===== config.mk =====
export PLATFORM = asap7
export DESIGN_NAME = work_dispatcher
export DESIGN_NICKNAME = d
export VERILOG_FILES = /design/src/rtl/mining_pkg.sv /design/src/rtl/header_buffer.sv /design/src/rtl/work_dispatcher.sv
export SDC_FILE = /design/constraint.sdc
export NUM_CORES = 1
export LEC_CHECK = 0
export ABC_CLOCK_PERIOD_IN_PS = 950
export BUFFER_PORTS_ARGS = -buffer_cell BUFx2_ASAP7_75t_R
export CAP_MARGIN = 10
export CORE_ASPECT_RATIO = 0.7
export CORE_UTILIZATION = 45
export CORNER = WC
export DETAILED_ROUTE_END_ITERATION = 10
export PLACE_DENSITY = 0.61
export SYNTH_ARGS = -nofsm -noshare
export SYNTH_HDL_FRONTEND = slang
export SYNTH_HIERARCHICAL = 1
export SYNTH_MINIMUM_KEEP_SIZE = 0
export SYNTH_SLANG_ARGS = --single-unit

===== constraint.sdc =====
# times in ps, capacitances in fF
create_clock -name clk -period 950 [get_ports clk]
set_clock_uncertainty 10 [all_clocks]
set_input_delay 47.5 -clock clk [delete_from_list [all_inputs] [get_ports clk]]
set_output_delay 47.5 -clock clk [all_outputs]
set_load 10 [all_outputs]

===== src/rtl/mining_pkg.sv =====
// ============================================================================
//  Module      : mining_pkg
//  Description : Shared constants and types for the UART mining protocol:
//                header/nonce sizes, byte-index type, dispatcher state enum
//                and a small address range helper.
//  Revision    : 1.0 - initial release
// ============================================================================
`default_nettype none

package mining_pkg;

  // Bytes in one block header sent per job, and bytes in the nonce reply.
  localparam int HEADER_BYTES_C = 80;
  localparam int NONCE_BYTES_C  = 4;

  // Width of a header byte index (covers 0..127; only 0..79 are storage).
  localparam int BYTE_IDX_W_C   = 7;

  typedef logic [BYTE_IDX_W_C-1:0] byte_idx_t;

  // Dispatcher control states.
  typedef enum logic [2:0] {
    ST_IDLE      = 3'd0,
    ST_ISSUE     = 3'd1,
    ST_WAIT_BUSY = 3'd2,
    ST_WAIT_IDLE = 3'd3,
    ST_RX_NONCE  = 3'd4,
    ST_FINISH    = 3'd5
  } disp_state_e;

  // True when a byte index addresses a real entry of a buffer of 'depth' bytes.
  function automatic logic idx_in_range(input byte_idx_t idx, input int depth);
    return (int'(idx) < depth);
  endfunction

endpackage

`default_nettype wire


===== src/rtl/header_buffer.sv =====
// ============================================================================
//  Module      : header_buffer
//  Description : DEPTH x 8 register file, one synchronous write port and one
//                asynchronous read port. Writes to indices >= DEPTH are
//                dropped; reads from such indices return zero. Contents are
//                never cleared by reset.
//  Revision    : 1.0 - initial release
// ============================================================================
`default_nettype none

module header_buffer
  import mining_pkg::*;
#(
  parameter int DEPTH = HEADER_BYTES_C
) (
  input  logic       clk,
  input  logic       wr_en_i,
  input  byte_idx_t  wr_addr_i,
  input  logic [7:0] wr_data_i,
  input  byte_idx_t  rd_addr_i,
  output logic [7:0] rd_data_o
);

  logic [7:0] mem_q [DEPTH];

  logic w_wr_ok;
  logic w_rd_ok;

  assign w_wr_ok = wr_en_i && idx_in_range(wr_addr_i, DEPTH);
  assign w_rd_ok = idx_in_range(rd_addr_i, DEPTH);

  // Store a header byte when the write index lands inside the buffer.
  always_ff @(posedge clk) begin
    if (w_wr_ok) begin
      mem_q[wr_addr_i] <= wr_data_i;
    end
  end

  assign rd_data_o = w_rd_ok ? mem_q[rd_addr_i] : 8'h00;

endmodule

`default_nettype wire


===== src/rtl/work_dispatcher.sv =====
// ============================================================================
//  Module      : work_dispatcher
//  Description : Host-side initiator for the UART mining protocol. Holds one
//                block header, streams it byte 0 first through an external
//                uart_tx, then assembles the little-endian nonce reply
//                delivered by an external uart_rx.
//  Options     : DISPATCH_TIMEOUT_EN - abandon the reply wait after
//                TIMEOUT_CYCLES idle cycles and pulse 'timeout'.
//  Revision    : 1.0 - initial release
// ============================================================================
`default_nettype none

module work_dispatcher
  import mining_pkg::*;
#(
  parameter int          HEADER_BYTES   = HEADER_BYTES_C,
  parameter int          NONCE_BYTES    = NONCE_BYTES_C,
  parameter logic [31:0] TIMEOUT_CYCLES = 32'd500_000_000
) (
  input  logic        clk,
  input  logic        reset,
  input  logic        hdr_wr_en,
  input  logic [6:0]  hdr_wr_addr,
  input  logic [7:0]  hdr_wr_data,
  input  logic        go,
  output logic        busy,
  output logic [7:0]  tx_data,
  output logic        tx_start,
  input  logic        tx_busy,
  input  logic [7:0]  rx_data,
  input  logic        rx_ready,
  output logic [31:0] nonce,
  output logic        done,
  output logic        timeout
);

  localparam byte_idx_t  C_LAST_IDX  = 7'(HEADER_BYTES - 1);
  localparam logic [1:0] C_LAST_RCNT = 2'(NONCE_BYTES - 1);

  disp_state_e state_q;
  byte_idx_t   idx_q;
  logic [1:0]  rcnt_q;
  logic [31:0] shift_q;
  logic [31:0] shift_d;
  logic [31:0] nonce_q;
  logic [7:0]  tx_data_q;
  logic        tx_start_q;
  logic        busy_q;
  logic        done_q;
  logic [7:0]  w_hdr_byte;

  // --------------------------------------------------------------------------
  // Header storage: host writes land here at any time; the FSM reads the byte
  // at idx_q at the moment it is issued, so late writes to unsent bytes count.
  // --------------------------------------------------------------------------
  header_buffer #(
    .DEPTH (HEADER_BYTES)
  ) u_header_buffer (
    .clk       (clk),
    .wr_en_i   (hdr_wr_en),
    .wr_addr_i (hdr_wr_addr),
    .wr_data_i (hdr_wr_data),
    .rd_addr_i (idx_q),
    .rd_data_o (w_hdr_byte)
  );

  // Nonce shift value with the incoming reply byte placed at its little-endian slot.
  always_comb begin
    shift_d = shift_q;
    shift_d[{rcnt_q, 3'b000} +: 8] = rx_data;
  end

`ifdef DISPATCH_TIMEOUT_EN
  // The pulse is raised on the same edge that the counter reaches its terminal
  // value TIMEOUT_CYCLES-1, so it is compared one count early here.
  localparam logic [31:0] C_TO_PRE = TIMEOUT_CYCLES - 32'd2;

  logic [31:0] cnt_q;
  logic        timeout_q;
`else
  logic w_unused_timeout;
  assign w_unused_timeout = ^TIMEOUT_CYCLES;
`endif

  // Dispatcher FSM: header issue handshake, reply collection, registered outputs.
  always_ff @(posedge clk) begin
    if (reset) begin
      state_q    <= ST_IDLE;
      idx_q      <= '0;
      rcnt_q     <= '0;
      shift_q    <= '0;
      nonce_q    <= '0;
      tx_data_q  <= '0;
      tx_start_q <= 1'b0;
      busy_q     <= 1'b0;
      done_q     <= 1'b0;
`ifdef DISPATCH_TIMEOUT_EN
      cnt_q      <= '0;
      timeout_q  <= 1'b0;
`endif
    end else begin
      // Strobes default low so each is exactly one cycle wide.
      tx_start_q <= 1'b0;
      done_q     <= 1'b0;
`ifdef DISPATCH_TIMEOUT_EN
      timeout_q  <= 1'b0;
`endif
      case (state_q)
        ST_IDLE: begin
          if (go) begin
            state_q <= ST_ISSUE;
            idx_q   <= '0;
            busy_q  <= 1'b1;
          end
        end

        ST_ISSUE: begin
          // Only hand a byte to the transmitter once it is free.
          if (!tx_busy) begin
            tx_data_q  <= w_hdr_byte;
            tx_start_q <= 1'b1;
            state_q    <= ST_WAIT_BUSY;
          end
        end

        ST_WAIT_BUSY: begin
          // Wait for the transmitter to acknowledge the start strobe.
          if (tx_busy) begin
            state_q <= ST_WAIT_IDLE;
          end
        end

        ST_WAIT_IDLE: begin
          if (!tx_busy) begin
            if (idx_q == C_LAST_IDX) begin
              state_q <= ST_RX_NONCE;
              rcnt_q  <= '0;
              shift_q <= '0;
`ifdef DISPATCH_TIMEOUT_EN
              cnt_q   <= '0;
`endif
            end else begin
              idx_q   <= idx_q + 7'd1;
              state_q <= ST_ISSUE;
            end
          end
        end

        ST_RX_NONCE: begin
          // A received byte always takes priority over the wait limit.
          if (rx_ready) begin
            shift_q <= shift_d;
            rcnt_q  <= rcnt_q + 2'd1;
`ifdef DISPATCH_TIMEOUT_EN
            cnt_q   <= '0;
`endif
            if (rcnt_q == C_LAST_RCNT) begin
              state_q <= ST_FINISH;
            end
          end
`ifdef DISPATCH_TIMEOUT_EN
          else if (cnt_q == C_TO_PRE) begin
            cnt_q     <= cnt_q + 32'd1;
            timeout_q <= 1'b1;
            busy_q    <= 1'b0;
            state_q   <= ST_IDLE;
          end else begin
            cnt_q <= cnt_q + 32'd1;
          end
`endif
        end

        ST_FINISH: begin
          nonce_q <= shift_q;
          done_q  <= 1'b1;
          busy_q  <= 1'b0;
          state_q <= ST_IDLE;
        end

        default: begin
          busy_q  <= 1'b0;
          state_q <= ST_IDLE;
        end
      endcase
    end
  end

  assign busy     = busy_q;
  assign tx_data  = tx_data_q;
  assign tx_start = tx_start_q;
  assign nonce    = nonce_q;
  assign done     = done_q;

`ifdef DISPATCH_TIMEOUT_EN
  assign timeout  = timeout_q;
`else
  assign timeout  = 1'b0;
`endif

endmodule

`default_nettype wire


==> run metrics, run 1 <==
Die Ht=29.81 microns; Pint=1.275 mW; fin area=503.8 sq um; share of cells above drive strength 1=20.98%; Avg WL per Cell=2.849 microns; combinational power share=14.9%; PostCTS Resize Cnt=0; Relative slew margins=2.685%; final hold vios=0; Reg2Reg Setup Slack=167 ps; Min Clock Period, post-route=783.0 ps; # H-tree levels=2; FF-to-FF path depth=8; cts bufs inserted=40; Clock Sink Count=727; crit path launch type=flip-flop; # Max-Cap Violations=0; Post-layout nets=3780; worst vdd ir=1.449 mV; first-pass GRT wire length=16730 microns; synthesized cell area=497.3 sq um; Crit Path Category=flip-flop to flip-flop; Vias=33380; Leak=6110 nW; num ports=73; Ys Warns=33; Max clock buf depth=3; most frequent cells in the layout=727 x DFFHQNx1, 709 x AO21x1, 606 x NOR2x1; Initial Utilization=45.49%; Worst Path Required=1064 ps; placed instance count=3914; flops & latches, synth=727; Port Buffers=71; setup TNS=0 ps; post-synth cell types=40; Die ar.=1244 sq um; PwrDens=3385 nW/um^2; worst hold path depth=5; diode count=0; final total power=1.706 mW; Reg power frac=53.8%; root buf cell=BUFx8; RSZ-0062 raised after global routing=false; Post-Syn Area per Cell=0.1268 sq um; vias per cell=8.274; fmax=1.277 GHz; worst r2r src=idx_q[2]; hold endpoint=shift_q[6]; critical path arrival=897 ps; slowest CP cell=NOR2x1; TritonCTS clock tree=done; Primary FF master, synth=DFFHQNx1; total grt overflow=0; Slew @ Worst Pin=311.4 ps; CP Max Fanout=35; Die W=41.73 microns; Hold Slack=9.928 ps; post-synthesis sequential area ratio=42.63%; non-filler cells, final=4035; Rows=102; P&R area growth vs syn=1.319%; largest stage delay on the critical path=160 ps; ANT nets after route=0; status=complete, no violations; Critical Path, Cell by Cell=INVx2 > BUFx3 > NOR2x1 > AO222x2 > AOI211x1 > OR4x1 > OA22x2 > OA211x2; Reg clk slew, reported paths=25 ps; Placed Instance Area=482.9 sq um; All-Layer GR Usage=10.68%; later-pin clock latency in the skew report=142 ps; Iteration-0 DRC Markers=908; final wirelength=11490 microns; Final Max Tran Viols=0; Final Setup Violations=0; Post-Syn Instances=3922; Mapped Nets=3951; pin count of the biggest net entering global routing=100; async set or reset register ratio after synthesis=0%; CP Capture Type=flip-flop; P_sw=0.4241 mW; commonest non-fill, non-tap cell in the layout=DFFHQNx1; Sw Share=24.86%; DRC Markers=0; vias in the first global route=27350; core area=1093 sq um; r2r endpoint=tx_data[0]; HP Class=primary input to flip-flop; DRT Pass-1 Iters=4; Worst Min Path Start=rx_data[6]; Final HPWL DP=7386 microns; clock share of power=31.3%; routability cong.=0.5838; fin crit share=82.43%
## critical path: cells and delay by family (launching register included)
| family | cells | cell delay (ps) |
|---|---|---|
| AOI/OAI and AO/OA | 4 | 217 |
| buffers and inverters | 2 | 172 |
| DFF | 1 | 110 |
| and+or+nand+nor | 2 | 239 |
## flip-flops by register name (all words and copies together) (netlist names)
name and count:
u_header_buffer/mem_q 640, tx_start 1, tx_data 8, done 1, rcnt_q 2, state_q 3
idx_q 7, nonce 32, busy 1, shift_q 32
## metrics by stage
step	setup WS, ps	util [%]
2_1_floorplan	370.8	-
3_3_place_gp	189.4	44.18
3_5_place_dp	192.3	44.18
4_1_cts	180.4	46.09
5_1_grt	149.0	46.09
6_report	167.0	46.09
## routing by layer
layer	wire, microns	share of wire [%]	GRT usage, %	up-vias
M1	-	-	-	12690
M5	189	1.6	1.368	2
M2	5478	48	30.75	18700
M3	4746	41	18.22	1824
M4	1076	9.4	2.268	174
M6	3	0.026	0	0
M7	0	0	0	-
## worst max-delay path by stage
stage                      end     start  cells past startpoint
floorplan           tx_data[6]  idx_q[2]                     10
global placement    tx_data[0]  idx_q[2]                      8
detailed placement  tx_data[0]  idx_q[2]                      8
CTS                 tx_data[0]  idx_q[2]                      8
global route        tx_data[0]  idx_q[2]                      8
finish              tx_data[0]  idx_q[2]                      8
## area by class of cell
cell class	count	area (sq um)
Clock buffer	59	15.99
Tie cell	1	0.04374
Clock inverter	11	1.196
Sequential cell	727	212.0
Fill cell	5489	589.2
Inverter	286	12.77
Timing Repair Buffer	159	12.38
Tap cell	256	7.465
Multi-Input combinational cell	2536	242.0
## power groups by stage
stage                     registers [mW]  logic, mW  clock network (mW)
final                              0.918      0.254               0.534
after global routing               0.922      0.266               0.560
after CTS                          0.918      0.253               0.538
after detailed placement           0.940      0.249                   0
after global placement             0.942      0.248                   0
after floorplan                    0.932      0.227                   0
## logic make-up (layout without fill, tap and decap cells)
| family | count (synthesis) | count (layout) | share of synthesized area [%] |
|---|---|---|---|
| AND/OR/NAND/NOR | 1339 | 1339 | 24.22 |
| buffers and inverters | 658 | 515 | 8.696 |
| flip-flops | 727 | 727 | 42.63 |
| AO/OA/AOI/OAI | 1197 | 1197 | 24.44 |
| other | 1 | 1 | 0.008796 |
## repair_timing
action,4_1_cts,5_1_grt
setup buffers,0,0
hold buffers,51,0
hold endpoints to repair,165,0
## cells in the mapped netlist (2+ instances only)
cell type  instances  area [sq um]
OA21x2            71         7.246
OA33x2            30         4.374
AND3x1            93         8.136
INVx2              3        0.1750
AO222x2           10         1.750
OR4x1             24         2.449
AND2x2           100         8.748
NOR3x1             2        0.3208
INVx1            283         12.38
NOR2x1           606         53.01
OA22x2             8         1.166
OR2x2             28         2.449
AOI21x1           38         4.432
OR3x1             48         4.199
BUFx6f             7         1.021
AND5x1             5        0.5832
OAI21x1           21         2.449
AND4x1            11         1.123
BUFx4f            21         2.449
BUFx12f            4         1.050
AO33x2             9         1.312
AOI211x1          13         2.274
DFFHQNx1         727         212.0
NAND2x1          377         32.98
AOI22x1           25         3.645
AO32x1             5        0.5832
AND2x4            25         3.645
BUFx3             95         8.311
BUFx2            245         17.86
OA211x2          253         29.51
NOR2x2            16         2.333
AO21x1           709         62.02
AO22x1             3        0.3937
Note: power is estimated with default switching activity, not from simulation.
==> inputs of run 2 (changes only) <==
--- a/config.mk
+++ b/config.mk
@@ -5,14 +5,15 @@
 export SDC_FILE = /design/constraint.sdc
 export NUM_CORES = 1
 export LEC_CHECK = 0
-export ABC_CLOCK_PERIOD_IN_PS = 950
+export ABC_AREA = 1
+export ABC_CLOCK_PERIOD_IN_PS = 690
 export BUFFER_PORTS_ARGS = -buffer_cell BUFx2_ASAP7_75t_R
 export CAP_MARGIN = 10
 export CORE_ASPECT_RATIO = 0.7
 export CORE_UTILIZATION = 45
 export CORNER = WC
 export DETAILED_ROUTE_END_ITERATION = 10
-export PLACE_DENSITY = 0.61
+export PLACE_DENSITY = 0.63
 export SYNTH_ARGS = -nofsm -noshare
 export SYNTH_HDL_FRONTEND = slang
 export SYNTH_HIERARCHICAL = 1
==> constraint.sdc (replaced) <==
# times in ps, capacitances in fF
create_clock -name clk -period 690 [get_ports clk]
set_clock_uncertainty 10 [all_clocks]
set_input_delay 34.5 -clock clk [delete_from_list [all_inputs] [get_ports clk]]
set_output_delay 34.5 -clock clk [all_outputs]
set_load 10 [all_outputs]
==> run 2 against run 1 <==
Compared with the run above: maximum frequency grew 18%; register-to-register slack lost 140 ps; critical path depth increased by 4; total power rose by 27%; wire length grew 5.5%; die area rose by 9.9%; sequential power increased by 26%; clock power grew 35%; first-iteration DRC count fell by 36%; global-route usage down 0.21 points; flip-flop and latch count unchanged; sequential share of layout area fell by 4.2 points; largest cell class unchanged.
==> run metrics, run 2 <==
crit path launch type=flip-flop; Critical Path, Cell by Cell=INVx4 > BUFx6f > BUFx5 > NOR2x1 > OAI21x1 > AOI21x1 > OAI21x1 > AOI21x1 > OAI21x1 > AOI21x1 > OR4x1 > OA211x2; Die ar.=1367 sq um; Clock Sink Count=727; largest stage delay on the critical path=97 ps; Hold-fix buffers, CTS=38; Die W=43.76 microns; fin worst setup slack=29.18 ps; root buf cell=BUFx8; Worst Min Path Start=hdr_wr_data[7]; worst r2r src=idx_q[0]; Post-layout nets=4176; RSZ-0062 raised after global routing=false; Max clock buf depth=3; pin count of the biggest net entering global routing=64; first-pass GRT wire length=17970 microns; Setup WS pre-CTS=56.45 ps; Final Setup Violations=0; area leader, netlist=DFFHQNx1; num ports=73; core area=1204 sq um; Vias=35450; PwrDens=3863 nW/um^2; Final HPWL DP=7879 microns; largest register by flop count=u_header_buffer/mem_q; share of cells above drive strength 1=24.19%; fill count=6088; synth top area cells=DFFHQNx1 39%, NAND2x1 13%, OA21x2 9.7%; DRT Pass-1 Iters=4; status=complete, no violations; Post-Syn Area per Cell=0.1300 sq um; Reg clk slew, reported paths=26 ps; Primary FF master, synth=DFFHQNx1; vias in the first global route=30010; Crit Path Category=flip-flop to flip-flop; Reg area=212.0 sq um; setup TNS=0 ps; commonest non-fill, non-tap cell in the layout=NAND2x1; top post-synthesis cells by count=790 x NAND2x1, 727 x DFFHQNx1, 520 x OA21x2; Die Ht=31.23 microns; later-pin clock latency in the skew report=146 ps; Relative slew margins=10.43%; setup bufs post-CTS=0; worst path bufs/invs=3; vias per cell=7.976; CP Max Fanout=30; async set or reset register ratio after synthesis=0%; fmax=1.513 GHz; All-Layer GR Usage=10.47%; Final Max Tran Viols=0; Mapped Nets=4255; Slew @ Worst Pin=286.6 ps; Ys Warns=33; Largest register FFs=640; Avg WL per Cell=2.728 microns; Min Clock Period, post-route=660.8 ps; M3 Wirelength=5229 microns; Leak=7342 nW; synthesized cell area=549.3 sq um; post-synthesis sequential area ratio=38.59%; flops & latches, synth=727; Initial Utilization=45.61%; ANT nets after route=0; fin crit share=95.77%; DRC Markers=0; CP Launch Point=idx_q[0]; total grt overflow=0; final wirelength=12120 microns; PostCTS Resize Cnt=0; # H-tree levels=2; TritonCTS clock tree=done; diode count=0; post-synth cell types=36; worst vdd ir=1.847 mV; Iteration-0 DRC Markers=584; CP Capture Type=flip-flop; cts bufs inserted=40; P&R area growth vs syn=1.789%; most common cell in the netlist=NAND2x1; routability cong.=0.5678; final hold vios=0; Worst Path Required=811 ps; # Max-Cap Violations=0; critical path arrival=782 ps; post-route M2 wirelength=5729 microns; Post-Syn Instances=4226; most frequent cells in the layout=790 x NAND2x1, 727 x DFFHQNx1, 520 x OA21x2; Port Buffers=71; Rows=107; post-layout util=46.43%; CP delay by family, top=compound AO/OA/AOI/OAI gates; Multi-input gate area=289.6 sq um; slowest CP cell=DFFHQNx1; M4 WL=930 microns; top cell type's share of synthesized area=38.59%; HP Class=primary input to flip-flop
[run 2: cell families (layout without fill, tap and decap cells)]
family                 Yosys count  after routing  synth area share (%)
other                            1              1              0.007963
XOR/XNOR                         2              2               0.05839
AO/OA/AOI/OAI                 1508           1508                 29.08
flip-flops                     727            727                 38.59
AND/OR/NAND/NOR               1357           1357                 23.58
buffers and inverters          631            581                 8.674
[run 2: metrics by stage]
step	hold slack, ps	total power, mW	instances	area (sq um)
6_report	4.841	2.160	4444	559.1
5_1_grt	0.4080	2.212	4444	559.1
4_1_cts	0.6005	2.165	4444	559.1
3_5_place_dp	69.83	1.468	4335	539.6
3_3_place_gp	68.95	1.468	4335	539.6
2_1_floorplan	42.78	1.438	4226	549.3
[run 2: final cells by class]
class | count | share of cell area, %
Sequential cell | 727 | 37.91
Clock inverter | 10 | 0.2660
Inverter | 300 | 2.563
Tie cell | 1 | 0.007823
Multi-Input combinational cell | 2867 | 51.80
Clock buffer | 61 | 2.728
Timing Repair Buffer | 210 | 3.325
Tap cell | 268 | 1.398
[run 2: where the power goes]
| group | total, mW | leakage, nW | internal, mW | switching [mW] |
|---|---|---|---|---|
| Clock | 0.720 | 342 | 0.366 | 0.354 |
| Combinational | 0.280 | 4770 | 0.134 | 0.141 |
| Sequential | 1.16 | 2230 | 1.11 | 0.0501 |
[run 2: path summary, 6_finish.rpt]
path,to,cells past startpoint,slack [ps]
worst min register to register,nonce[0],2,81
worst max register to register,tx_data[1],12,29
worst max-delay path,tx_data[1],12,29
worst min-delay path,u_header_buffer/mem_q[45][7],3,5
[run 2: metal layers]
metal,vias up,global-route usage (%)
M2,20070,29.46
M1,13550,-
M6,0,0
M7,-,0
M4,174,1.634
M5,2,1.404
M3,1650,18.79
[run 2: tightest hold or removal path: stages]
cell and delay, ps:
BUFx2 23, BUFx3 58, OA21x2 53
==> inputs of run 3 (changes only) <==
--- a/config.mk
+++ b/config.mk
@@ -9,7 +9,6 @@
 export ABC_CLOCK_PERIOD_IN_PS = 690
 export BUFFER_PORTS_ARGS = -buffer_cell BUFx2_ASAP7_75t_R
 export CAP_MARGIN = 10
-export CORE_ASPECT_RATIO = 0.7
 export CORE_UTILIZATION = 45
 export CORNER = WC
 export DETAILED_ROUTE_END_ITERATION = 10
==> run 3 against run 2 <==
Compared with the run above: final cell count is 1.5% higher; clock power rose by 5.3%; flip-flop and latch count did not move; sequential share of layout area is 0.20 points lower; register-to-register slack about the same; core utilization fell by 0.17 points; sequential power about the same.
==> run metrics, run 3 (synthesis gave the netlist of run 2 again) <==
DRT Pass-1 Iters=4; final hold vios=0; largest register by flop count=u_header_buffer/mem_q; Final Setup Violations=0; worst vdd ir=2.101 mV; Die W=36.94 microns; Critical Path, Cell by Cell=INVx4 > BUFx6f > BUFx6f > NOR2x1 > OAI21x1 > AOI21x1 > NAND2x1 > AOI21x1 > NOR3x1 > AOI21x1 > OR4x1 > OA211x2; fin worst setup slack=29.13 ps; fin area=562.0 sq um; placed instance count=4378; RSZ-0062 raised after global routing=false; Slew @ Worst Pin=245.2 ps; num ports=73; worst r2r src=idx_q[0]; M3 Wirelength=5889 microns; fin crit share=95.78%; Crit Path Category=flip-flop to flip-flop; Largest register FFs=640; total grt overflow=0; routability cong.=0.5795; share of cells above drive strength 1=24.40%; later-pin clock latency in the skew report=150 ps; cts bufs inserted=43; crit path launch type=flip-flop; Worst Min Path Start=reset; vias in the first global route=30010; Sw Share=24.85%; Relative slew margins=23.39%; Worst Path Required=810 ps; Setup WS pre-CTS=55.15 ps; Final HPWL DP=8071 microns; Reg clk slew, reported paths=24 ps; core area=1215 sq um; Port Buffers=71; HP Class=primary input to flip-flop; Avg WL per Cell=2.716 microns; TritonCTS clock tree=done; critical path arrival=780 ps; clock share of power=34.4%; Leak=7341 nW; most frequent cells in the layout=790 x NAND2x1, 727 x DFFHQNx1, 520 x OA21x2; DRC Markers=0; CP most frequent cell=AOI21x1; Iteration-0 DRC Markers=545; vias per cell=7.779; M4 WL=919 microns; # Max-Cap Violations=0; Post-layout nets=4184; post-route M2 wirelength=5223 microns; Reg power frac=52.7%; ANT nets after route=0; Clock Sink Count=727; largest stage delay on the critical path=111 ps; slowest CP cell=DFFHQNx1; fill count=6096; root buf cell=BUFx8; P&R area growth vs syn=2.320%; diode count=0; worst path bufs/invs=3; Die ar.=1364 sq um; Initial Utilization=45.21%; P_sw=0.5474 mW; Placed Instance Area=539.9 sq um; combinational power share=12.9%; PwrDens=3920 nW/um^2; CP Max Fanout=39; CP Launch Point=idx_q[0]; Vias=35100; setup TNS=0 ps; CP Capture Type=flip-flop; non-filler cells, final=4512; fmax=1.513 GHz; CP delay by family, top=buffers and inverters; Pint=1.648 mW; All-Layer GR Usage=10.66%; Min Clock Period, post-route=660.9 ps; commonest non-fill, non-tap cell in the layout=NAND2x1; Die Ht=36.94 microns; # H-tree levels=2; Rows=129; first-pass GRT wire length=18150 microns; Final Max Tran Viols=0; status=complete, no violations; Max clock buf depth=3; pin count of the biggest net entering global routing=54; final wirelength=12250 microns
## run 3: cell types whose count changed in the layout (fill, tap and decap cells not counted), moves of 2 or more
cell	change
BUFx5	-3
INVx3	+2
BUFx6f	-3
BUFx16f	+3
BUFx3	-3
BUFx2	+18
## run 3: path summary, 6_finish.rpt
check | endpoint | slack (ps) | depth (start not counted)
min | state_q[2] | 12 | 4
min reg2reg | shift_q[15] | 83 | 3
max reg2reg | tx_data[3] | 29 | 12
max | tx_data[3] | 29 | 12
## run 3: per-stage QoR
stage               hold WS [ps]  util (%)  power [mW]
global route               4.530     46.26       2.257
finish                     11.92     46.26       2.203
global placement           80.84     44.44       1.470
CTS                       0.6126     46.26       2.212
floorplan                  42.78         -       1.438
detailed placement         80.06     44.44       1.471
## run 3: cell type report
| cell class | count | area, sq um | share of cell area, % |
|---|---|---|---|
| multi-input combinational | 2867 | 289.6 | 51.53 |
| sequential | 727 | 212.0 | 37.72 |
| timing repair buffer | 215 | 18.56 | 3.302 |
| clock buffer | 70 | 17.06 | 3.035 |
| inverter | 300 | 14.32 | 2.547 |
| tap | 323 | 9.419 | 1.676 |
| clock inverter | 9 | 1.035 | 0.1842 |
| tie | 1 | 0.04374 | 0.007782 |
## run 3: timing repair
action / CTS / global route
hold buffers: 55 / 0
resized for setup: 0 / 0
hold endpoints to repair: 190 / 0
setup buffers: 0 / 0
## run 3: tightest hold or removal path, stage by stage
cell and delay (ps):
BUFx2 20, BUFx3 29, BUFx2 77, AOI21x1 27
## run 3: routing by layer
layer  vias up  GRT usage [%]  share of wire (%)
M2       19940          26.82                 43
M6           2              0                  0
M1       13570              -                  -
M3        1464          21.39                 48
M4         120          2.147                7.5
M7           -              0                  0
M5           4          1.530                1.8
## run 3: power by group through the flow
stage	Combinational, mW	Clock (mW)	Sequential, mW
after floorplan	0.250	0	1.19
after global placement	0.276	0	1.19
after detailed placement	0.278	0	1.19
after CTS	0.284	0.766	1.16
after global routing	0.297	0.795	1.16
final	0.283	0.758	1.16
